Note: the PDK is modified. The flow below ran on IHP SG13G2 with a modified .lib file, in which the cells' delays, pin capacitances and power were randomly rescaled. The results are therefore not those of the original IHP SG13G2. The other PDK files (.lef, .gds, wire RC) are unchanged.

--- src/rtl/keypad_pkg.sv ---
// Shared 3x4 keypad definitions: FSM states, key codes, and the code <-> row/column map
// used by both the emulator and the scanner's encode path.
package keypad_pkg;

    typedef enum logic [1:0] {
        IDLE  = 2'd0,
        PRESS = 2'd1,
        GAP   = 2'd2
    } state_t;

    localparam logic [7:0] KEY_0    = 8'h00;
    localparam logic [7:0] KEY_1    = 8'h01;
    localparam logic [7:0] KEY_2    = 8'h02;
    localparam logic [7:0] KEY_3    = 8'h03;
    localparam logic [7:0] KEY_4    = 8'h04;
    localparam logic [7:0] KEY_5    = 8'h05;
    localparam logic [7:0] KEY_6    = 8'h06;
    localparam logic [7:0] KEY_7    = 8'h07;
    localparam logic [7:0] KEY_8    = 8'h08;
    localparam logic [7:0] KEY_9    = 8'h09;
    localparam logic [7:0] KEY_STAR = 8'h0A;
    localparam logic [7:0] KEY_HASH = 8'h0B;
    localparam int         KEY_NUM  = 12;

    typedef struct packed {
        logic [1:0] row;   // index of the ROWS bit that selects this key
        logic [2:0] col;   // one-hot column driven onto COLS
    } key_tgt_t;

    typedef struct packed {
        logic     valid;
        key_tgt_t tgt;
    } key_dec_t;

    function automatic key_dec_t key_decode(input logic [7:0] code);
        key_dec_t d;
        d = '0;
        d.valid = 1'b1;
        case (code)
            KEY_1:    d.tgt = '{row: 2'd0, col: 3'b001};
            KEY_2:    d.tgt = '{row: 2'd0, col: 3'b010};
            KEY_3:    d.tgt = '{row: 2'd0, col: 3'b100};
            KEY_4:    d.tgt = '{row: 2'd1, col: 3'b001};
            KEY_5:    d.tgt = '{row: 2'd1, col: 3'b010};
            KEY_6:    d.tgt = '{row: 2'd1, col: 3'b100};
            KEY_7:    d.tgt = '{row: 2'd2, col: 3'b001};
            KEY_8:    d.tgt = '{row: 2'd2, col: 3'b010};
            KEY_9:    d.tgt = '{row: 2'd2, col: 3'b100};
            KEY_STAR: d.tgt = '{row: 2'd3, col: 3'b001};
            KEY_0:    d.tgt = '{row: 2'd3, col: 3'b010};
            KEY_HASH: d.tgt = '{row: 2'd3, col: 3'b100};
            default:  d = '0;
        endcase
        return d;
    endfunction

    // Reverse lookup for the scanner side; 0xFF when the row/column pair is not a key.
    function automatic logic [7:0] key_encode(input key_tgt_t tgt);
        logic [7:0] code;
        key_dec_t   d;
        code = 8'hFF;
        for (int i = 0; i < KEY_NUM; i++) begin
            d = key_decode(8'(i));
            if (d.valid && d.tgt == tgt) code = 8'(i);
        end
        return code;
    endfunction

endpackage

--- src/rtl/keypad_emulator.sv ---
// Device side of a 3x4 matrix keypad: presses a loaded key for HOLD_CYCLES, then releases for GAP_CYCLES.
// Define KEYPAD_EMU_QUEUE_EN to add a one-entry pending buffer for loads that arrive while busy.
module keypad_emulator #(
    parameter int HOLD_CYCLES = 1000000,
    parameter int GAP_CYCLES  = 100000
) (
    input  logic       clk,
    input  logic       rst_n,
    input  logic [7:0] KEY_CODE,
    input  logic       KEY_LOAD,
    input  logic [3:0] ROWS,
    output logic [2:0] COLS,
    output logic       BUSY,
    output logic       DONE,
    output logic       KEY_ERR
);
    import keypad_pkg::*;

    localparam int CNT_MAX = (HOLD_CYCLES > GAP_CYCLES) ? HOLD_CYCLES : GAP_CYCLES;
    localparam int CNT_W   = (CNT_MAX > 1) ? $clog2(CNT_MAX) : 1;
    localparam logic [CNT_W-1:0] HOLD_LD = CNT_W'(HOLD_CYCLES - 1);
    localparam logic [CNT_W-1:0] GAP_LD  = CNT_W'(GAP_CYCLES - 1);

    state_t           state, state_nx;
    logic [CNT_W-1:0] cnt, cnt_nx;
    key_tgt_t         tgt, tgt_nx;
    logic             done_nx, err_nx;
    key_dec_t         dec;

`ifdef KEYPAD_EMU_QUEUE_EN
    logic     pend_vld, pend_vld_nx;
    key_tgt_t pend, pend_nx;
`endif

    assign dec  = key_decode(KEY_CODE);
    assign BUSY = (state != IDLE);

    // Target row is one-hot, so any non-one-hot ROWS pattern can never match.
    assign COLS = (state == PRESS && ROWS == (4'b0001 << tgt.row)) ? tgt.col : 3'b000;

    always_comb begin
        state_nx = state;
        cnt_nx   = cnt;
        tgt_nx   = tgt;
        done_nx  = 1'b0;
        err_nx   = 1'b0;
`ifdef KEYPAD_EMU_QUEUE_EN
        pend_vld_nx = pend_vld;
        pend_nx     = pend;
`endif
        case (state)
            IDLE: begin
                if (KEY_LOAD) begin
                    if (dec.valid) begin
                        state_nx = PRESS;
                        cnt_nx   = HOLD_LD;
                        tgt_nx   = dec.tgt;
                    end else begin
                        err_nx = 1'b1;
                    end
                end
            end
            PRESS: begin
                if (cnt == '0) begin
                    state_nx = GAP;
                    cnt_nx   = GAP_LD;
                end else begin
                    cnt_nx = cnt - 1'b1;
                end
            end
            GAP: begin
                if (cnt == '0) begin
                    state_nx = IDLE;
                    done_nx  = 1'b1;
                end else begin
                    cnt_nx = cnt - 1'b1;
                end
            end
            default: state_nx = IDLE;
        endcase
`ifdef KEYPAD_EMU_QUEUE_EN
        if (BUSY && KEY_LOAD) begin
            if (!dec.valid) begin
                err_nx = 1'b1;
            end else if (!pend_vld) begin
                pend_vld_nx = 1'b1;
                pend_nx     = dec.tgt;
            end
        end
        // A load landing on the last gap cycle chains straight into the next press too.
        if (state == GAP && cnt == '0 && pend_vld_nx) begin
            state_nx    = PRESS;
            cnt_nx      = HOLD_LD;
            tgt_nx      = pend_nx;
            pend_vld_nx = 1'b0;
        end
`endif
    end

    always_ff @(posedge clk) begin
        if (!rst_n) begin
            state   <= IDLE;
            cnt     <= '0;
            tgt     <= '0;
            DONE    <= 1'b0;
            KEY_ERR <= 1'b0;
`ifdef KEYPAD_EMU_QUEUE_EN
            pend_vld <= 1'b0;
            pend     <= '0;
`endif
        end else begin
            state   <= state_nx;
            cnt     <= cnt_nx;
            tgt     <= tgt_nx;
            DONE    <= done_nx;
            KEY_ERR <= err_nx;
`ifdef KEYPAD_EMU_QUEUE_EN
            pend_vld <= pend_vld_nx;
            pend     <= pend_nx;
`endif
        end
    end

endmodule

--- config.mk ---
export PLATFORM = ihp-sg13g2
export DESIGN_NAME = keypad_emulator
export DESIGN_NICKNAME = d
export VERILOG_FILES = /design/src/rtl/keypad_pkg.sv /design/src/rtl/keypad_emulator.sv
export SDC_FILE = /design/constraint.sdc
export NUM_CORES = 1
export LEC_CHECK = 0
export BUFFER_PORTS_ARGS = -buffer_cell sg13g2_buf_2
export CORE_MARGIN = 20
export CORE_UTILIZATION = 50
export DETAILED_ROUTE_END_ITERATION = 8
export HOLD_SLACK_MARGIN = 0.03
export LIB_FILES = /design/modified/sg13g2_stdcell_typ_1p20V_25C.lib
export PLACE_DENSITY = 0.75
export SYNTH_ARGS = -nofsm -noshare
export SYNTH_HDL_FRONTEND = slang
export SYNTH_SLANG_ARGS = --single-unit
--- constraint.sdc ---
create_clock -name clk -period 1.55 [get_ports clk]
set_input_delay 0.2325 -clock clk [delete_from_list [all_inputs] [get_ports clk]]
set_output_delay 0.2325 -clock clk [all_outputs]
set_load 0.005 [all_outputs]
--- ihp-sg13g2_excerpts/config.mk ---
# Some lines of ihp-sg13g2/config.mk
# A value set with ?= is a default, which the design's own settings replace.
export DONT_USE_CELLS += \
sg13g2_lgcp_1 \
sg13g2_sighold \
sg13g2_slgcp_1 \
sg13g2_dfrbp_2
export IO_PLACER_V ?= Metal2
export IO_PLACER_H ?= Metal3
export CORE_MARGIN ?= 17.5
export PLACE_DENSITY ?= 0.65
export MIN_ROUTING_LAYER    ?= Metal2
export MAX_ROUTING_LAYER    ?= Metal5
--- ihp-sg13g2_excerpts/tech.lef ---
# Some lines of ihp-sg13g2/lef/sg13g2_tech.lef
LAYER Metal1
  TYPE ROUTING ;
  DIRECTION HORIZONTAL ;
  PITCH 0.42 ;
  WIDTH 0.16 ;
END Metal1
LAYER Metal2
  TYPE ROUTING ;
  DIRECTION VERTICAL ;
  PITCH 0.48 ;
  WIDTH 0.20 ;
END Metal2
LAYER Metal3
  TYPE ROUTING ;
  DIRECTION HORIZONTAL ;
  PITCH 0.42 ;
  WIDTH 0.20 ;
END Metal3
LAYER Metal4
  TYPE ROUTING ;
  DIRECTION VERTICAL ;
  PITCH 0.48 ;
  WIDTH 0.20 ;
END Metal4
LAYER Metal5
  TYPE ROUTING ;
  DIRECTION HORIZONTAL ;
  PITCH 0.42 ;
  WIDTH 0.20 ;
END Metal5
# Some lines of ihp-sg13g2/lef/sg13g2_stdcell.lef
SITE CoreSite
  CLASS CORE ;
  SIZE 0.48 BY 3.78 ;
END CoreSite
--- ihp-sg13g2_excerpts/setRC.tcl ---
# Some lines of ihp-sg13g2/setRC.tcl
# Resistance in kohm and capacitance in pF, per um of wire. Final timing uses extracted values instead.
set_layer_rc -layer Metal2 -resistance 2.53519E-03 -capacitance 1.69121E-04
set_layer_rc -layer Metal3 -resistance 1.54329E-03 -capacitance 1.82832E-04
set_layer_rc -layer Metal4 -resistance 6.31424E-04 -capacitance 1.66454E-04
set_layer_rc -layer Metal5 -resistance 6.84051E-04 -capacitance 8.57431E-05
set_wire_rc -signal -resistance 2.07259E-03 -capacitance 1.73072E-04
set_wire_rc -clock -resistance 2.48603E-03 -capacitance 1.44812E-04
--- ihp-sg13g2_excerpts/modified/cells.lib ---
/* modified .lib: these are not the original PDK's values */
/* An excerpt, not the whole library; the values are the modified ones that the flow read. Cells:
   for some kinds of gate, the type with the most total area after synthesis of run 1. Some cells of
   the worst setup path after layout of run 1 are included. Some of that path's arcs have their
   delay table, with only the index points near the path's slews and loads. The other tables are
   samples, cut to their first index points. Other cells, attributes and tables are omitted. */
/* /design/modified/sg13g2_stdcell_typ_1p20V_25C.lib (modified) */
library (sg13g2_stdcell_typ_1p20V_25C) {
  delay_model : table_lookup;
  capacitive_load_unit (1,pf);
  leakage_power_unit : "1pW";
  time_unit : "1ns";
  voltage_unit : "1V";
  input_threshold_pct_fall : 50;
  input_threshold_pct_rise : 50;
  nom_voltage : 1.2;
  output_threshold_pct_fall : 50;
  output_threshold_pct_rise : 50;
  slew_lower_threshold_pct_fall : 20;
  slew_lower_threshold_pct_rise : 20;
  slew_upper_threshold_pct_fall : 80;
  slew_upper_threshold_pct_rise : 80;
  power_lut_template (POWER_7x7ds1) {
    variable_1 : input_transition_time;
    variable_2 : total_output_net_capacitance;
  }
  lu_table_template (TIMING_DELAY_7x7ds1) {
    variable_1 : input_net_transition;
    variable_2 : total_output_net_capacitance;
  }
  power_lut_template (passive_POWER_7x1ds1) {
    variable_1 : input_transition_time;
  }
  cell (sg13g2_a21oi_1) {
    area : 9.072;
    cell_leakage_power : 51.5147;
    pin (Y) {
      direction : "output";
      function : "!((A1*A2)+B1)";
      max_capacitance : 0.3;
      timing () {
        related_pin : "A1";
        timing_sense : negative_unate;
        timing_type : combinational;
        cell_rise (TIMING_DELAY_7x7ds1) {
          index_1 ("0.0186, 0.0966");
          index_2 ("0.001, 0.0234, 0.039");
          values ( \
            "0.0333062, 0.126879, 0.190803", \
            "0.0515799, 0.149925, 0.214149" \
          );
        }
      }
      internal_power () {
        related_pin : "B1";
        rise_power (POWER_7x7ds1) {
          index_1 ("0.0186, 0.0966, 0.174");
          index_2 ("0.001, 0.0234, 0.039");
          values ( \
            "0.00163154, 0.00195706, 0.00192703", \
            "0.00158829, 0.00177601, 0.00181095", \
            "0.00170033, 0.00172032, 0.0017636" \
          );
        }
      }
    }
    pin (A1) {
      direction : "input";
      capacitance : 0.00271253;
    }
    pin (A2) {
      direction : "input";
      capacitance : 0.00274454;
    }
    pin (B1) {
      direction : "input";
      capacitance : 0.00259046;
    }
  }
  cell (sg13g2_and2_1) {
    area : 9.072;
    cell_leakage_power : 60.5484;
    pin (X) {
      direction : "output";
      function : "(A*B)";
      max_capacitance : 0.3;
      timing () {
        related_pin : "B";
        timing_sense : positive_unate;
        timing_type : combinational;
        cell_fall (TIMING_DELAY_7x7ds1) {
          index_1 ("0.0186, 0.0966, 0.174");
          index_2 ("0.001, 0.0234");
          values ( \
            "0.0614448, 0.117965", \
            "0.0973659, 0.155017", \
            "0.120862, 0.179861" \
          );
        }
      }
    }
    pin (A) {
      direction : "input";
      capacitance : 0.00231373;
    }
    pin (B) {
      direction : "input";
      capacitance : 0.00230787;
    }
  }
  cell (sg13g2_buf_1) {
    area : 7.2576;
    cell_leakage_power : 48.5395;
    pin (X) {
      direction : "output";
      function : "A";
      max_capacitance : 0.3;
      timing () {
        related_pin : "A";
        timing_sense : positive_unate;
        timing_type : combinational;
        cell_fall (TIMING_DELAY_7x7ds1) {
          index_1 ("0.0186, 0.0966, 0.174");
          index_2 ("0.001, 0.0234, 0.039");
          values ( \
            "0.0505904, 0.103575, 0.137063", \
            "0.082062, 0.136451, 0.170002", \
            "0.101204, 0.156925, 0.190581" \
          );
        }
      }
    }
    pin (A) {
      direction : "input";
      capacitance : 0.00174281;
    }
  }
  cell (sg13g2_dfrbpq_1) {
    area : 48.9888;
    cell_leakage_power : 285.889;
    pin (Q) {
      direction : "output";
      function : "IQ";
      max_capacitance : 0.3;
      timing () {
        related_pin : "CLK";
        timing_sense : non_unate;
        timing_type : rising_edge;
        cell_fall (TIMING_DELAY_7x7ds1) {
          index_1 ("0.0186, 0.0966");
          index_2 ("0.001, 0.0234, 0.039");
          values ( \
            "0.161999, 0.219574, 0.255918", \
            "0.201489, 0.259196, 0.295683" \
          );
        }
      }
    }
    pin (CLK) {
      direction : "input";
      capacitance : 0.00202187;
      internal_power () {
        rise_power (passive_POWER_7x1ds1) {
          index_1 ("0.0186, 0.0966, 0.174");
          values ( \
            "0.00916884, 0.00884821, 0.00887013" \
          );
        }
      }
    }
    pin (D) {
      direction : "input";
      capacitance : 0.00103632;
    }
    pin (RESET_B) {
      direction : "input";
      capacitance : 0.00371326;
    }
    ff (IQ,IQN) {
      clear : "RESET_B'";
      clocked_on : "CLK";
      next_state : "D";
    }
  }
  cell (sg13g2_inv_1) {
    area : 5.4432;
    cell_leakage_power : 34.0217;
    pin (Y) {
      direction : "output";
      function : "!(A)";
      max_capacitance : 0.3;
      timing () {
        related_pin : "A";
        timing_sense : negative_unate;
        timing_type : combinational;
        cell_rise (TIMING_DELAY_7x7ds1) {
          index_1 ("0.0186, 0.0966");
          index_2 ("0.001, 0.0234, 0.039");
          values ( \
            "0.0195365, 0.0806521, 0.12173", \
            "0.0378417, 0.12101, 0.163725" \
          );
        }
      }
    }
    pin (A) {
      direction : "input";
      capacitance : 0.00275275;
    }
  }
  cell (sg13g2_nand2_1) {
    area : 7.2576;
    cell_leakage_power : 42.2477;
    pin (Y) {
      direction : "output";
      function : "!(A*B)";
      max_capacitance : 0.3;
    }
    pin (A) {
      direction : "input";
      capacitance : 0.00285707;
    }
    pin (B) {
      direction : "input";
      capacitance : 0.00294834;
    }
  }
  cell (sg13g2_nand4_1) {
    area : 10.8864;
    pin (Y) {
      direction : "output";
      function : "!(A*B*C*D)";
      max_capacitance : 0.3;
      timing () {
        related_pin : "C";
        timing_sense : negative_unate;
        timing_type : combinational;
        cell_fall (TIMING_DELAY_7x7ds1) {
          index_1 ("0.0966, 0.174");
          index_2 ("0.001, 0.0234, 0.039");
          values ( \
            "0.11113, 0.304328, 0.434628", \
            "0.130129, 0.33196, 0.462995" \
          );
        }
      }
    }
    pin (A) {
      direction : "input";
      capacitance : 0.00284232;
    }
    pin (B) {
      direction : "input";
      capacitance : 0.00298024;
    }
    pin (C) {
      direction : "input";
      capacitance : 0.00299878;
    }
    pin (D) {
      direction : "input";
      capacitance : 0.00296935;
    }
  }
  cell (sg13g2_nor2_1) {
    area : 7.2576;
    cell_leakage_power : 61.3634;
    pin (Y) {
      direction : "output";
      function : "!(A+B)";
      max_capacitance : 0.3;
    }
    pin (A) {
      direction : "input";
      capacitance : 0.00206766;
    }
    pin (B) {
      direction : "input";
      capacitance : 0.00198496;
    }
  }
  cell (sg13g2_nor2_2) {
    area : 10.8864;
    pin (Y) {
      direction : "output";
      function : "!(A+B)";
      max_capacitance : 0.3;
      timing () {
        related_pin : "B";
        timing_sense : negative_unate;
        timing_type : combinational;
        cell_rise (TIMING_DELAY_7x7ds1) {
          index_1 ("0.0186, 0.0966");
          index_2 ("0.0234, 0.039, 0.0648, 0.108");
          values ( \
            "0.0933582, 0.136276, 0.206575, 0.323909", \
            "0.125247, 0.169129, 0.239921, 0.357587" \
          );
        }
      }
    }
    pin (A) {
      direction : "input";
      capacitance : 0.00394626;
    }
    pin (B) {
      direction : "input";
      capacitance : 0.00381094;
    }
  }
  cell (sg13g2_o21ai_1) {
    area : 9.072;
    cell_leakage_power : 81.0496;
    pin (Y) {
      direction : "output";
      function : "!((A1+A2)*B1)";
      max_capacitance : 0.3;
      timing () {
        related_pin : "A1";
        timing_sense : negative_unate;
        timing_type : combinational;
        cell_rise (TIMING_DELAY_7x7ds1) {
          index_1 ("0.0186, 0.0966");
          index_2 ("0.001, 0.0234");
          values ( \
            "0.0521364, 0.174429", \
            "0.0743717, 0.199705" \
          );
        }
      }
      internal_power () {
        related_pin : "B1";
        rise_power (POWER_7x7ds1) {
          index_1 ("0.0186, 0.0966");
          index_2 ("0.001, 0.0234, 0.039");
          values ( \
            "0.00139817, 0.00182217, 0.00181587", \
            "0.00127155, 0.00162731, 0.00165948" \
          );
        }
      }
    }
    pin (A1) {
      direction : "input";
      capacitance : 0.00236009;
    }
    pin (A2) {
      direction : "input";
      capacitance : 0.00233842;
    }
    pin (B1) {
      direction : "input";
      capacitance : 0.00224674;
    }
  }
  cell (sg13g2_or2_1) {
    area : 9.072;
    cell_leakage_power : 44.809;
    pin (X) {
      direction : "output";
      function : "(A+B)";
      max_capacitance : 0.3;
      timing () {
        related_pin : "A";
        timing_sense : positive_unate;
        timing_type : combinational;
        cell_rise (TIMING_DELAY_7x7ds1) {
          index_1 ("0.0186, 0.0966");
          index_2 ("0.001, 0.0234");
          values ( \
            "0.0704584, 0.152926", \
            "0.116913, 0.200035" \
          );
        }
      }
    }
    pin (A) {
      direction : "input";
      capacitance : 0.00180219;
    }
    pin (B) {
      direction : "input";
      capacitance : 0.0016769;
    }
  }
  cell (sg13g2_tiehi) {
    area : 7.2576;
    cell_leakage_power : 30.775;
    pin (L_HI) {
      direction : "output";
      function : "1";
    }
  }
}
(results with the modified .lib)
# ---- Word level (Yosys, flattened, before mapping)
# Index checks and enable logic that the tools add are counted.
dict set report word_totals {
  regBits 29
  in_bits 15
  output_inout_bits 6
  word_cells 54
}
dict set report op_classes {
  n_addsub 1
  eq_ne 19
  n_shift 1
  mux 15
  reduce_logical 12
}
# op count
set op_table {}
lappend op_table {{20-bit two-way mux} 4}
lappend op_table {{20-bit case mux with 3 select lines} 1}
lappend op_table {{5-bit case mux with 12 select lines} 1}
lappend op_table {{8-bit by 3-bit equality test with 1-bit output (second input constant)} 4}
lappend op_table {{8-bit by 4-bit equality test with 1-bit output (second input constant)} 4}
lappend op_table {{20-bit zero test} 1}
lappend op_table {{20-bit by 1-bit subtractor with 20-bit output (second input constant)} 1}
lappend op_table {{8-bit by 2-bit equality test with 1-bit output (second input constant)} 2}
lappend op_table {{12-bit OR reduction} 1}
lappend op_table {{8-bit by 1-bit equality test with 1-bit output (second input constant)} 1}
lappend op_table {{8-bit zero test} 1}
lappend op_table {{2-bit two-way mux} 4}
lappend op_table {{2-bit inequality test (second input constant)} 4}
lappend op_table {{4-bit AND reduction} 2}
lappend op_table {{2-bit case mux with 3 select lines} 1}
lappend op_table {{3-bit AND reduction} 2}
lappend op_table {{4-bit equality test} 1}
lappend op_table {{1-bit by 2-bit << shifter with 4-bit output (first input constant)} 1}
lappend op_table {{1-bit two-way mux} 3}
lappend op_table {{3-bit two-way mux} 1}
lappend op_table {{3-bit nonzero test} 1}
lappend op_table {{2-bit by 1-bit equality test with 1-bit output (second input constant)} 1}
lappend op_table {{2-bit equality test (second input constant)} 1}
lappend op_table {{2-bit zero test} 1}
lappend op_table {{other kinds (4)} 4}

# ---- Longest topological paths before layout
# Gate-level depths: netlist of run 1.
dict set report logic_depth {
  depth_word 6
  ltp_mapped 8
}

# ---- Worst setup path after synthesis of run 1
# Ideal clock, no wire load.
dict set report synth_timing {
  kind {reg-to-reg}
  startpoint {register cnt[0]}
  endpoint {register cnt[10]}
  setup_ps 125
  t_arrival_ps 1151
  slack_ps 274
  stages_incl_launch_ff 9
  n_path_buf 2
  path_cell_list {dfrbpq_1 > nor4_2 > nand4_1 > o21ai_1 > buf_2 > and2_2 > buf_8 > o21ai_1 > a21oi_2}
}
dict set report synth_via {
  elab_chain_len 3
}
# element line
set synth_lines {}
lappend synth_lines {{from (decl)} keypad_emulator.sv:25} ;# logic [CNT_W-1:0] cnt, cnt_nx;
lappend synth_lines {{from (signal assigned)} keypad_emulator.sv:113} ;# cnt <= cnt_nx;
lappend synth_lines {{20-bit by 1-bit subtractor with 20-bit output / 20-bit zero test (equally long branches)} n/a}
lappend synth_lines {{20-bit two-way mux, or another cell as far along} keypad_emulator.sv:72} ;# if (cnt == '0) begin
lappend synth_lines {{20-bit case mux with 3 select lines / 4-bit AND reduction (equally long branches)} n/a}
# Parallel ways exist; a longest one is shown, timed or not. The select of a mux whose other input is x is not followed.
# A chain may end at the register's enable or synchronous reset.

# ---- Final worst setup path of run 1
dict set report layout_timing {
  startpoint {register cnt[8]}
  endpoint {register cnt[18]}
}
# Same word-level chain as after synthesis.

# ---- Cells and area after synthesis of run 1, for the excerpt's cell types
# lib_cell count area_um2
set synth_cells_by_type {}
lappend synth_cells_by_type {dfrbpq_1 29 1420.7}
lappend synth_cells_by_type {o21ai_1 29 263.1}
lappend synth_cells_by_type {a21oi_1 23 208.7}
lappend synth_cells_by_type {nor2_1 25 181.4}
lappend synth_cells_by_type {nand2_1 21 152.4}
lappend synth_cells_by_type {nand4_1 10 108.9}
lappend synth_cells_by_type {and2_1 10 90.7}
lappend synth_cells_by_type {inv_1 15 81.6}
lappend synth_cells_by_type {buf_1 6 43.5}
lappend synth_cells_by_type {or2_1 4 36.3}
lappend synth_cells_by_type {nor2_2 1 10.9}
lappend synth_cells_by_type {tiehi 1 7.3}
lappend synth_cells_by_type {{other types (18)} 62 718.3}
lappend synth_cells_by_type {{all cells} 236 3323.8}

# ---- Worst setup path after layout of run 1, arc by arc
# With extracted wires. A load is pins plus wire; the timer also models wire resistance, so a delay can differ from the table's value at that load.
dict set report layout_path_start {
  kind {reg-to-reg}
  launch_clk_at_ns 0.1931
}
# lib_cell arc edge_in_out input_wire_delay_ns in_slew_ns load_cap_pF cell_delay_ns t_out_ns
set layout_path_arcs {}
lappend layout_path_arcs {dfrbpq_1 {CLK -> Q} {rise -> fall} 0.0000 0.0309 0.0177 0.2110 0.4042}
lappend layout_path_arcs {nor4_2 {A -> Y} {fall -> rise} 0.0002 0.0652 0.0175 0.2117 0.6161}
lappend layout_path_arcs {nand4_1 {B -> Y} {rise -> fall} 0.0002 0.1878 0.0073 0.1844 0.8008}
lappend layout_path_arcs {buf_1 {A -> X} {fall -> fall} 0.0001 0.1373 0.0199 0.1382 0.9391}
lappend layout_path_arcs {nor2_2 {B -> Y} {fall -> rise} 0.0004 0.0686 0.0392 0.1575 1.0970}
lappend layout_path_arcs {nand4_1 {C -> Y} {rise -> fall} 0.0005 0.1650 0.0062 0.1748 1.2723}
lappend layout_path_arcs {and2_1 {B -> X} {fall -> fall} 0.0001 0.1273 0.0071 0.1225 1.3949}
lappend layout_path_arcs {a21oi_1 {A1 -> Y} {fall -> rise} 0.0001 0.0345 0.0017 0.0399 1.4349}
dict set report layout_capture {
  t_arrival_ns 1.4349
  required_time_ns 1.6218
  slack_ns 0.1869
}

(results with the modified .lib)
==> qor_table.md, run 1 <==
| Group | Result | This run |
|:---|:---|:---|
| global route | Number of global-route vias before repair | 1,814 |
| detailed routing | Number of optimization iterations in the first detailed-route pass | 4 |
| run status | Outcome | finished, final reports clean |
| sta | Setup repair after global routing missed its margin | no |
| clock network | Max H-tree Level | 3 |
| die | Area of the die | 0.0148 sq mm |
| sta | Final setup violating endpoints | 0 |
| global route | Global-route wire length before repair | 10,400 um |
| setup path | Nature of the critical path endpoint | flop |
| layout | Share of final-layout standard cells stronger than drive strength 1 | 0.132 |
| die | Row Count | 20 |
| sta | Number of pins with negative max-slew slack in the final report | 0 |
| setup path | Dominant delay contributor by cell family on the critical path | simple AND/OR/NAND/NOR gates |
| setup path | Peak fanout along the critical path | 8 |
| die | Tap cell count | 0 |
| synthesis | Cell area after technology mapping | 0.00332 sq mm |
| sta | Share of the cycle needed by the critical path after routing | 0.879 |
| placement | DP HPWL | 4930 um |
| clock network | Cells resized by post-CTS repair | 0 |
| sta | Summed negative setup slack over all endpoints | 0 ps |
| detailed routing | Routed length on Metal2 | 3210 um |
| layout | Combined flip-flop and latch cell area | 0.00142 sq mm |
| setup path | Kind of critical path | reg -> reg |
| die | Horizontal die dimension | 122 um |
| clock network | Cell chosen for the clock root | buf_4 |
| detailed routing | Wire length per cell | 20.8 um |
| global route | Maximum number of pins on one net before global-route repair | 9 |
| synthesis | Average cell area after synthesis | 14.1 sq um |
| detailed routing | # DRC | 0 |
| detailed routing | Routed length on Metal3 | 2820 um |
| setup path | CP required | 1620 ps |
| layout | Net total in the final layout | 317 |
| setup path | Cell count of the worst reg-to-reg path | 7 |
| clock network | TritonCTS clock tree | done |
| synthesis | Yosys warning total | 1 |
| detailed routing | Total wire length | 6300 um |
| placement | Placer congestion estimate | 0.453 |
| layout | Area taken by multi-input logic gates | 0.00174 sq mm |
| sta | Maximum operating frequency | 734 MHz |
| setup path | Slowest Stage Delay on Critical Path | 210 ps |
| setup path | Sequence of cells on the critical path | nor4_2 -> nand4_1 -> buf_1 -> nor2_2 -> nand4_1 -> and2_1 -> a21oi_1 |
| global route | GR Util All Layers | 0.0649 |
| setup path | Crit path buf inv count | 1 |
| setup path | R2R Path Start | cnt[8]$_SDFFE_PN0P_ |
| setup path | Critical-path top delay cell | dfrbpq_1 |
| detailed routing | Via count | 1,793 |
| setup path | Most frequent cell on the critical path | nand4_1 |
| min path | Path type of the worst min-delay path | in -> reg |
| power | Peak supply drop | 2.58 mV |
| min path | Source of the worst hold timing path | KEY_LOAD |
| clock network | Setup repair bufs after CTS | 0 |
| detailed routing | First-iteration detailed-routing DRC count | 90 |
| min path | Worst Hold Depth | 3 |
| placement | IO buf count | 20 |
| sta | Measured slew at the worst slew-check pin | 280 ps |
| synthesis | Part of the Yosys area used for sequential elements | 0.427 |
| placement | Placed cell count | 291 |
| synthesis | Netlist cell types | 30 |
| die | Effective utilization at floorplan | 0.542 |
| die | Core ar. | 0.00613 sq mm |
| detailed routing | Metal4 wire length | 272 um |
| flow run | Maximum capacitance violations | 0 |
| clock network | Insertion delay of the later-clocked pin in the worst-skew pair | 200 ps |
| setup path | Worst Path Arrival | 1430 ps |
| sta | Max Clock Skew | 5.79 ps |
| power | Power density over cell area | 340 mW/mm^2 |
| layout | Fill cell instance count of the final layout | 345 |
| sta | Pins over their fanout limit | 0 |
| setup path | Reg2Reg Capture Point | cnt[18]$_SDFFE_PN0P_ |
| power | Static leakage power | 82.5 nW |
| setup path | Worst setup slack for register-to-register paths | 190 ps |
| global route | Total overflow reported by the global router | 0 |
| clock network | Clock buffer count from CTS | 9 |
| die | Number of top-level design ports | 21 |
| clock network | Clock sink count | 29 |
| layout | Diodes inserted | 0 |
| layout | Core Util, Final | 0.636 |
| global route | Antenna violations before repair | 0 |
| detailed routing | Antenna Nets Post-Route | 0 |
| setup path | CP Launch Type | flop |
| synthesis | Flip-flop and latch count after synthesis | 29 |
| synthesis | Synthesized netlist cell count | 236 |
| sta | Worst slew margin relative to its limit | 0.888 |
| detailed routing | Vias per cell | 5.92 |
| sta | Number of hold violations in the final report | 0 |
| clock network | Clock Pin Slew Worst Setup and Hold Paths | 30 ps |
| layout | Count of placed standard cells in the final layout, fillers left out | 303 |
| setup path | Start point of the critical path | cnt[8]$_SDFFE_PN0P_ |
| layout | Post-synthesis to final-layout area growth | 17.4% |
| clock network | Number of buffers on the longest clock path | 2 |
| min path | End point of the worst hold path | KEY_ERR$_SDFF_PN0_ |
| sta | Post-route minimum period | 1360 ps |
| die | DIE HEIGHT | 122 um |
| clock network | Hold buffer count at CTS | 0 |
placed cells by master (no fill, tap or decap), types with 14 or more instances in the layout:
cell type / count
o21ai_1: 29
a21oi_1: 23
nor2_1: 25
dfrbpq_1: 29
inv_1: 15
nand2_1: 21
buf_2: 24
tiehi: 29
buf_1: 14
registers in the layout (all words and copies together), names as in the netlist:
signal   flops
cnt         20
tgt          5
state        2
DONE         1
KEY_ERR      1
how the worst max path moves through the flow:
stage | end | slack (ps) | cells past startpoint
2_1_floorplan | cnt[10]$_SDFFE_PN0P_ | 270 | 8
3_3_place_gp | cnt[11]$_SDFFE_PN0P_ | 240 | 7
3_5_place_dp | cnt[5]$_SDFFE_PN0P_ | 220 | 7
4_1_cts | cnt[18]$_SDFFE_PN0P_ | 210 | 7
5_1_grt | cnt[5]$_SDFFE_PN0P_ | 80 | 7
6_report | cnt[18]$_SDFFE_PN0P_ | 190 | 7
cells in the mapped netlist (all sizes together):
| cell type | count | area, sq um |
|---|---|---|
| dfrbpq | 29 | 1420 |
| o21ai | 29 | 263 |
| nor2 | 26 | 192 |
| a21oi | 24 | 223 |
| nand2 | 22 | 163 |
| inv | 15 | 81.6 |
| and2 | 11 | 102 |
| nand4 | 10 | 109 |
| buf | 8 | 76.2 |
| nor3 | 8 | 72.6 |
| nor2b | 7 | 63.5 |
| nor4 | 7 | 109 |
| a221oi | 6 | 87.1 |
| a22oi | 6 | 65.1 |
| nand2b | 6 | 54.4 |
| nand3 | 6 | 54.4 |
| nand3b | 4 | 50.8 |
| or2 | 4 | 36.3 |
| a21o | 2 | 25.4 |
| and3 | 2 | 25.4 |
| and4 | 2 | 29.0 |
| or3 | 1 | 12.7 |
| tiehi | 1 | 7.26 |
routing by layer:
layer,vias to the layer above,global-route usage,part of all wire
Metal3,48,0.104,0.45
Metal4,0,0.00394,0.043
Metal2,778,0.159,0.51
Metal1,967,-,-
Metal5,-,0,0
logic make-up after synthesis:
kind of cell           synth area share
AO/OA/AOI/OAI                     0.200
buffers and inverters            0.0475
flip-flops                        0.427
other                           0.00218
AND/OR/NAND/NOR                   0.323
cell type report:
type,count,share of cell area
Timing Repair Buffer,35,0.0749
Inverter,15,0.0209
Multi-Input combinational cell,183,0.446
Tie cell,29,0.0540
Sequential cell,29,0.364
Clock buffer,12,0.0405
stage by stage:
step                hold slack [ps]  worst slack [ps]  total power, mW  cell area (sq um)
floorplan                       260               274            0.972               3530
global placement                276               236             1.02               3740
detailed placement              274               225             1.02               3740
CTS                             194               215             1.33               3900
global route                    190              75.3             1.39               3900
finish                          206               187             1.32               3900
power by group:
part           total [mW]  switching (mW)  internal, mW
logic               0.157           0.105        0.0522
registers           0.862         0.00636         0.855
clock network       0.306           0.150         0.156
total                1.32           0.261          1.06
tightest hold or removal path, cell delays in order:
cell and delay [ps]:
buf_2 70, nand3_1 40, a21oi_1 20
Note: power is estimated with default switching activity, not from simulation.
==> run 2, diff against run 1 <==
--- a/config.mk
+++ b/config.mk
@@ -11,7 +11,7 @@
 export DETAILED_ROUTE_END_ITERATION = 8
 export HOLD_SLACK_MARGIN = 0.03
 export LIB_FILES = /design/modified/sg13g2_stdcell_typ_1p20V_25C.lib
-export PLACE_DENSITY = 0.75
+export PLACE_DENSITY = 0.8
 export SYNTH_ARGS = -nofsm -noshare
 export SYNTH_HDL_FRONTEND = slang
 export SYNTH_SLANG_ARGS = --single-unit
(results with the modified .lib)
==> qor_table.md, run 2 (synthesis results as in run 1) <==
| Group | Result | This run |
|:---|:---|:---|
| run status | Outcome | finished, final reports clean |
| sta | Number of hold violations in the final report | 0 |
| clock network | Clock buffer count from CTS | 9 |
| power | Power density over cell area | 341 mW/mm^2 |
| global route | Maximum number of pins on one net before global-route repair | 9 |
| detailed routing | Antenna Nets Post-Route | 0 |
| setup path | CP required | 1620 ps |
| die | Tap cell count | 0 |
| setup path | Kind of critical path | reg -> reg |
| global route | Metal3 track utilization from global routing | 0.104 |
| die | Area of the die | 0.0148 sq mm |
| global route | Total overflow reported by the global router | 0 |
| global route | GR Util All Layers | 0.0660 |
| detailed routing | Total wire length | 6430 um |
| clock network | Setup repair bufs after CTS | 0 |
| power | Static leakage power | 82.7 nW |
| global route | Metal4 usage in global routing | 0.00394 |
| sta | Max Clock Skew | 5.67 ps |
| die | Core ar. | 0.00613 sq mm |
| layout | Combined flip-flop and latch cell area | 0.00142 sq mm |
| layout | Share of final-layout standard cells stronger than drive strength 1 | 0.129 |
| power | Combinational fraction of design power | 0.118 |
| sta | Measured slew at the worst slew-check pin | 242 ps |
| placement | Placer congestion estimate | 0.457 |
| sta | Summed negative setup slack over all endpoints | 0 ps |
| layout | Diodes inserted | 0 |
| setup path | Slowest Stage Delay on Critical Path | 210 ps |
| sta | Share of the cycle needed by the critical path after routing | 0.902 |
| sta | Worst slew margin relative to its limit | 0.904 |
| placement | DP HPWL | 5050 um |
| clock network | TritonCTS clock tree | done |
| global route | Number of global-route vias before repair | 1,786 |
| die | Row Count | 20 |
| clock network | Cells resized by post-CTS repair | 0 |
| setup path | Nature of the critical path endpoint | flop |
| placement | Placed cell area | 0.00374 sq mm |
| layout | Most flop-heavy register | cnt |
| layout | Fill cell instance count of the final layout | 332 |
| layout | Post-synthesis to final-layout area growth | 17.3% |
| detailed routing | Number of optimization iterations in the first detailed-route pass | 4 |
| die | DIE HEIGHT | 122 um |
| placement | IO buf count | 20 |
| die | Effective utilization at floorplan | 0.542 |
| layout | Post-route cell area | 0.00390 sq mm |
| power | Internal power consumption | 1.06 mW |
| detailed routing | First-iteration detailed-routing DRC count | 110 |
| clock network | Number of buffers on the longest clock path | 2 |
| setup path | Sequence of cells on the critical path | nor3_1 -> nand4_1 -> o21ai_1 -> and2_2 -> buf_1 -> o21ai_1 -> a21oi_1 |
| power | Reg power frac | 0.648 |
| layout | Net total in the final layout | 317 |
| detailed routing | Metal4 wire length | 160 um |
| clock network | Insertion delay of the later-clocked pin in the worst-skew pair | 200 ps |
| clock network | Max H-tree Level | 3 |
| power | Switch share | 0.200 |
| power | Clock network fraction of design power | 0.234 |
| setup path | Crit path buf inv count | 1 |
| sta | Pins over their fanout limit | 0 |
| detailed routing | Vias per cell | 5.95 |
| setup path | Dominant delay contributor by cell family on the critical path | simple AND/OR/NAND/NOR gates |
| clock network | Clock sink count | 29 |
| sta | Post-route minimum period | 1400 ps |
| clock network | Clock Pin Slew Worst Setup and Hold Paths | 40 ps |
| die | Horizontal die dimension | 122 um |
| clock network | Hold buffer count at CTS | 0 |
| global route | Antenna violations before repair | 0 |
| power | Peak supply drop | 5.21 mV |
| layout | Commonest non-fill, non-tap cells in the layout | 29 x dfrbpq_1, 29 x tiehi, 29 x o21ai_1 |
| global route | Global-route wire length before repair | 10,600 um |
| layout | Largest registers | cnt: 20 flops, tgt: 5 flops, state: 2 flops |
| setup path | Peak fanout along the critical path | 8 |
| layout | Area taken by multi-input logic gates | 0.00174 sq mm |
| sta | Maximum operating frequency | 715 MHz |
| flow run | Maximum capacitance violations | 0 |
| sta | Final setup violating endpoints | 0 |
| sta | Setup repair after global routing missed its margin | no |
| layout | Number of flip-flops in the largest register | 20 |
| detailed routing | Wire length per cell | 21.2 um |
| setup path | Critical-path top delay cell | nand4_1 |
| setup path | Most frequent cell on the critical path | o21ai_1 |
| detailed routing | Routed length on Metal3 | 2760 um |
| die | Number of top-level design ports | 21 |
| global route | Global routing usage on Metal2 | 0.164 |
| detailed routing | Via count | 1,802 |
| detailed routing | Routed length on Metal2 | 3490 um |
| detailed routing | # DRC | 0 |
| sta | Number of pins with negative max-slew slack in the final report | 0 |
| power | Net switching power | 266 uW |
| power | Post-layout total power | 1.33 mW |
| layout | Core Util, Final | 0.636 |
| setup path | Worst Path Arrival | 1470 ps |
| setup path | CP Launch Type | flop |
| min path | Path type of the worst min-delay path | in -> reg |
| global route | Most used routing layer in global routing | Metal2 |
| clock network | Cell chosen for the clock root | buf_4 |
[run 2: cell types whose count changed in the layout (fill, tap and decap cells not counted)]
cell | previous run | this run
buf_1 | 14 | 15
buf_2 | 24 | 23
[run 2: per-layer routing]
metal | vias to the layer above | share of wire
Metal1 | 969 | -
Metal2 | 789 | 0.54
Metal3 | 41 | 0.43
Metal4 | 3 | 0.025
Metal5 | - | 0.0030
[run 2: power groups by stage]
| stage | Combinational (mW) | Sequential [mW] | Clock (mW) |
|---|---|---|---|
| CTS | 0.152 | 0.861 | 0.321 |
| floorplan | 0.104 | 0.868 | 0 |
| detailed placement | 0.151 | 0.870 | 0 |
| global route | 0.177 | 0.862 | 0.359 |
| global placement | 0.149 | 0.869 | 0 |
| finish | 0.156 | 0.862 | 0.311 |
[run 2: final cells by class]
type | instances | area share
sequential | 29 | 0.364
timing repair buffer | 35 | 0.0745
inverter | 15 | 0.0209
clock buffer | 12 | 0.0405
tie | 29 | 0.0540
multi-input combinational | 183 | 0.446
[run 2: through the flow]
stage | worst slack (ps) | hold slack (ps) | instances
final | 151 | 205 | 303
after global routing | 43.3 | 181 | 303
after CTS | 175 | 192 | 303
after detailed placement | 180 | 279 | 291
after global placement | 258 | 275 | 291
after floorplan | 274 | 260 | 264
[run 2: worst paths after layout]
| check | startpoint | to | slack (ps) | cells after the start |
|---|---|---|---|---|
| max | cnt[16]$_SDFFE_PN0P_ | cnt[7]$_SDFFE_PN0P_ | 150 | 7 |
| min reg2reg | tgt[2]$_SDFFE_PN0P_ | tgt[2]$_SDFFE_PN0P_ | 280 | 2 |
| min | KEY_LOAD | KEY_ERR$_SDFF_PN0_ | 210 | 3 |
| max reg2reg | cnt[16]$_SDFFE_PN0P_ | cnt[7]$_SDFFE_PN0P_ | 150 | 7 |
[run 2: worst reg2reg max path, stage delays in order, from the launching register on]
cell	delay [ps]
dfrbpq_1	200
nor3_1	190
nand4_1	210
o21ai_1	210
and2_2	200
buf_1	140
o21ai_1	70
a21oi_1	60
==> run 3, diff against run 2 <==
==> constraint.sdc (replaced) <==
create_clock -name clk -period 1.55 [get_ports clk]
set_input_delay 0.0775 -clock clk [delete_from_list [all_inputs] [get_ports clk]]
set_output_delay 0.0775 -clock clk [all_outputs]
set_load 0.005 [all_outputs]
(results with the modified .lib)
==> qor_table.md, run 3 (synthesis results as in run 1) <==
| Group | Result | This run |
|:---|:---|:---|
| setup path | Slowest Stage Delay on Critical Path | 230 ps |
| global route | Antenna violations before repair | 0 |
| setup path | CP Launch Type | flop |
| layout | Number of flip-flops in the largest register | 20 |
| setup path | CP required | 1630 ps |
| power | Peak supply drop | 5.20 mV |
| setup path | Reg2Reg Capture Point | cnt[14]$_SDFFE_PN0P_ |
| sta | Max Clock Skew | 4.26 ps |
| clock network | Cells resized by post-CTS repair | 0 |
| setup path | Cell count of the worst reg-to-reg path | 7 |
| sta | Measured slew at the worst slew-check pin | 242 ps |
| sta | Post-route minimum period | 1290 ps |
| run status | Outcome | finished, final reports clean |
| die | Number of top-level design ports | 21 |
| layout | Share of final-layout standard cells stronger than drive strength 1 | 0.128 |
| power | Internal power consumption | 1.06 mW |
| clock network | Cell chosen for the clock root | buf_4 |
| clock network | Hold buffer count at CTS | 0 |
| detailed routing | Vias per cell | 6.12 |
| layout | Fill cell instance count of the final layout | 338 |
| setup path | Worst Path Arrival | 1370 ps |
| clock network | Clock sink count | 29 |
| die | Horizontal die dimension | 122 um |
| setup path | Kind of critical path | reg -> reg |
| layout | Net total in the final layout | 319 |
| min path | Path type of the worst min-delay path | in -> reg |
| power | Switch share | 0.200 |
| sta | Setup repair after global routing missed its margin | no |
| die | Area of the die | 0.0148 sq mm |
| min path | End point of the worst hold path | KEY_ERR$_SDFF_PN0_ |
| sta | Number of hold violations in the final report | 0 |
| die | Tap cell count | 0 |
| setup path | Sequence of cells on the critical path | nor4_2 -> buf_1 -> nand4_1 -> nor2_1 -> nand2b_1 -> o21ai_1 -> a21oi_1 |
| min path | Source of the worst hold timing path | KEY_LOAD |
| clock network | Insertion delay of the later-clocked pin in the worst-skew pair | 200 ps |
| detailed routing | First-iteration detailed-routing DRC count | 141 |
| clock network | Clock buffer count from CTS | 9 |
| sta | Summed negative setup slack over all endpoints | 0 ps |
| detailed routing | Antenna Nets Post-Route | 0 |
| power | Net switching power | 266 uW |
| layout | Post-synthesis to final-layout area growth | 17.7% |
| flow run | Maximum capacitance violations | 0 |
| layout | Post-route cell area | 0.00391 sq mm |
| detailed routing | # DRC | 0 |
| placement | Placer congestion estimate | 0.457 |
| setup path | Peak fanout along the critical path | 8 |
| clock network | Setup repair bufs after CTS | 0 |
| global route | Maximum number of pins on one net before global-route repair | 9 |
| die | DIE HEIGHT | 122 um |
| clock network | Max H-tree Level | 3 |
| power | Static leakage power | 81.8 nW |
| sta | Share of the cycle needed by the critical path after routing | 0.831 |
| detailed routing | Number of optimization iterations in the first detailed-route pass | 4 |
| clock network | TritonCTS clock tree | done |
| power | Combinational fraction of design power | 0.118 |
| setup path | Worst setup slack for register-to-register paths | 260 ps |
| die | Core ar. | 0.00613 sq mm |
| sta | Worst slew margin relative to its limit | 0.903 |
| setup path | R2R Path Start | cnt[0]$_SDFFE_PN0P_ |
| placement | DP HPWL | 5240 um |
| global route | Total overflow reported by the global router | 0 |
| die | Effective utilization at floorplan | 0.542 |
| placement | IO buf count | 20 |
| setup path | Critical-path top delay cell | dfrbpq_1 |
| layout | Core Util, Final | 0.638 |
| power | Power density over cell area | 340 mW/mm^2 |
| placement | Placed cell area | 0.00376 sq mm |
| power | Clock network fraction of design power | 0.234 |
| setup path | Nature of the critical path endpoint | flop |
| sta | Final setup violating endpoints | 0 |
| clock network | Clock Pin Slew Worst Setup and Hold Paths | 30 ps |
| sta | Pins over their fanout limit | 0 |
| detailed routing | Via count | 1,867 |
| clock network | Number of buffers on the longest clock path | 2 |
| layout | Diodes inserted | 0 |
| power | Reg power frac | 0.648 |
| global route | Number of global-route vias before repair | 1,829 |
| layout | Most flop-heavy register | cnt |
| layout | Largest registers | cnt: 20 flops, tgt: 5 flops, state: 2 flops |
| sta | Maximum operating frequency | 776 MHz |
| sta | Number of pins with negative max-slew slack in the final report | 0 |
| layout | Commonest non-fill, non-tap cells in the layout | 29 x dfrbpq_1, 29 x tiehi, 29 x o21ai_1 |
| global route | GR Util All Layers | 0.0687 |
| die | Row Count | 20 |
| global route | Global-route wire length before repair | 10,900 um |
| detailed routing | Total wire length | 6590 um |
| detailed routing | Wire length per cell | 21.6 um |
| min path | Worst Hold Depth | 3 |
-- run 3: area by class of cell --
type | instances | area (sq um) | area share
clock buffer | 12 | 158 | 0.0403
sequential | 29 | 1420 | 0.363
timing repair buffer | 37 | 305 | 0.0779
multi-input combinational | 183 | 1740 | 0.444
inverter | 15 | 81.6 | 0.0209
tie | 29 | 210 | 0.0538
-- run 3: power by group through the flow --
stage               combinational, mW  sequential [mW]  clock [mW]
floorplan                       0.104            0.868           0
global placement                0.149            0.869           0
detailed placement              0.153            0.870           0
CTS                             0.154            0.861       0.322
global route                    0.179            0.862       0.359
finish                          0.157            0.862       0.310
-- run 3: how the worst max path moves through the flow --
stage,from,end,slack [ps]
after detailed placement,cnt[0]$_SDFFE_PN0P_,cnt[14]$_SDFFE_PN0P_,260
after global placement,cnt[0]$_SDFFE_PN0P_,cnt[18]$_SDFFE_PN0P_,280
after global routing,cnt[0]$_SDFFE_PN0P_,cnt[14]$_SDFFE_PN0P_,110
after floorplan,cnt[0]$_SDFFE_PN0P_,cnt[10]$_SDFFE_PN0P_,270
final,cnt[0]$_SDFFE_PN0P_,cnt[14]$_SDFFE_PN0P_,260
after CTS,cnt[0]$_SDFFE_PN0P_,cnt[14]$_SDFFE_PN0P_,260
-- run 3: critical path: cells and delay by family, from the launching register on --
family / cells / cell delay, ps
flip-flops: 1 / 230
AO/OA/AOI/OAI: 2 / 120
AND/OR/NAND/NOR: 4 / 640
buffers and inverters: 1 / 180
-- run 3: metal layers --
metal | routed length [um] | share of wire | vias up | track usage
Metal4 | 444 | 0.067 | 0 | 0.00525
Metal1 | - | - | 975 | -
Metal3 | 2620 | 0.40 | 79 | 0.104
Metal2 | 3520 | 0.53 | 813 | 0.176
Metal5 | 0 | 0 | - | 0
-- run 3: stage by stage --
stage / setup slack, ps / power [mW] / std cells / hold WS, ps
after floorplan: 274 / 0.972 / 264 / 156
after global placement: 281 / 1.02 / 293 / 249
after detailed placement: 264 / 1.02 / 293 / 253
after CTS: 255 / 1.34 / 305 / 31.2
after global routing: 106 / 1.40 / 305 / 52.7
final: 262 / 1.33 / 305 / 45.9
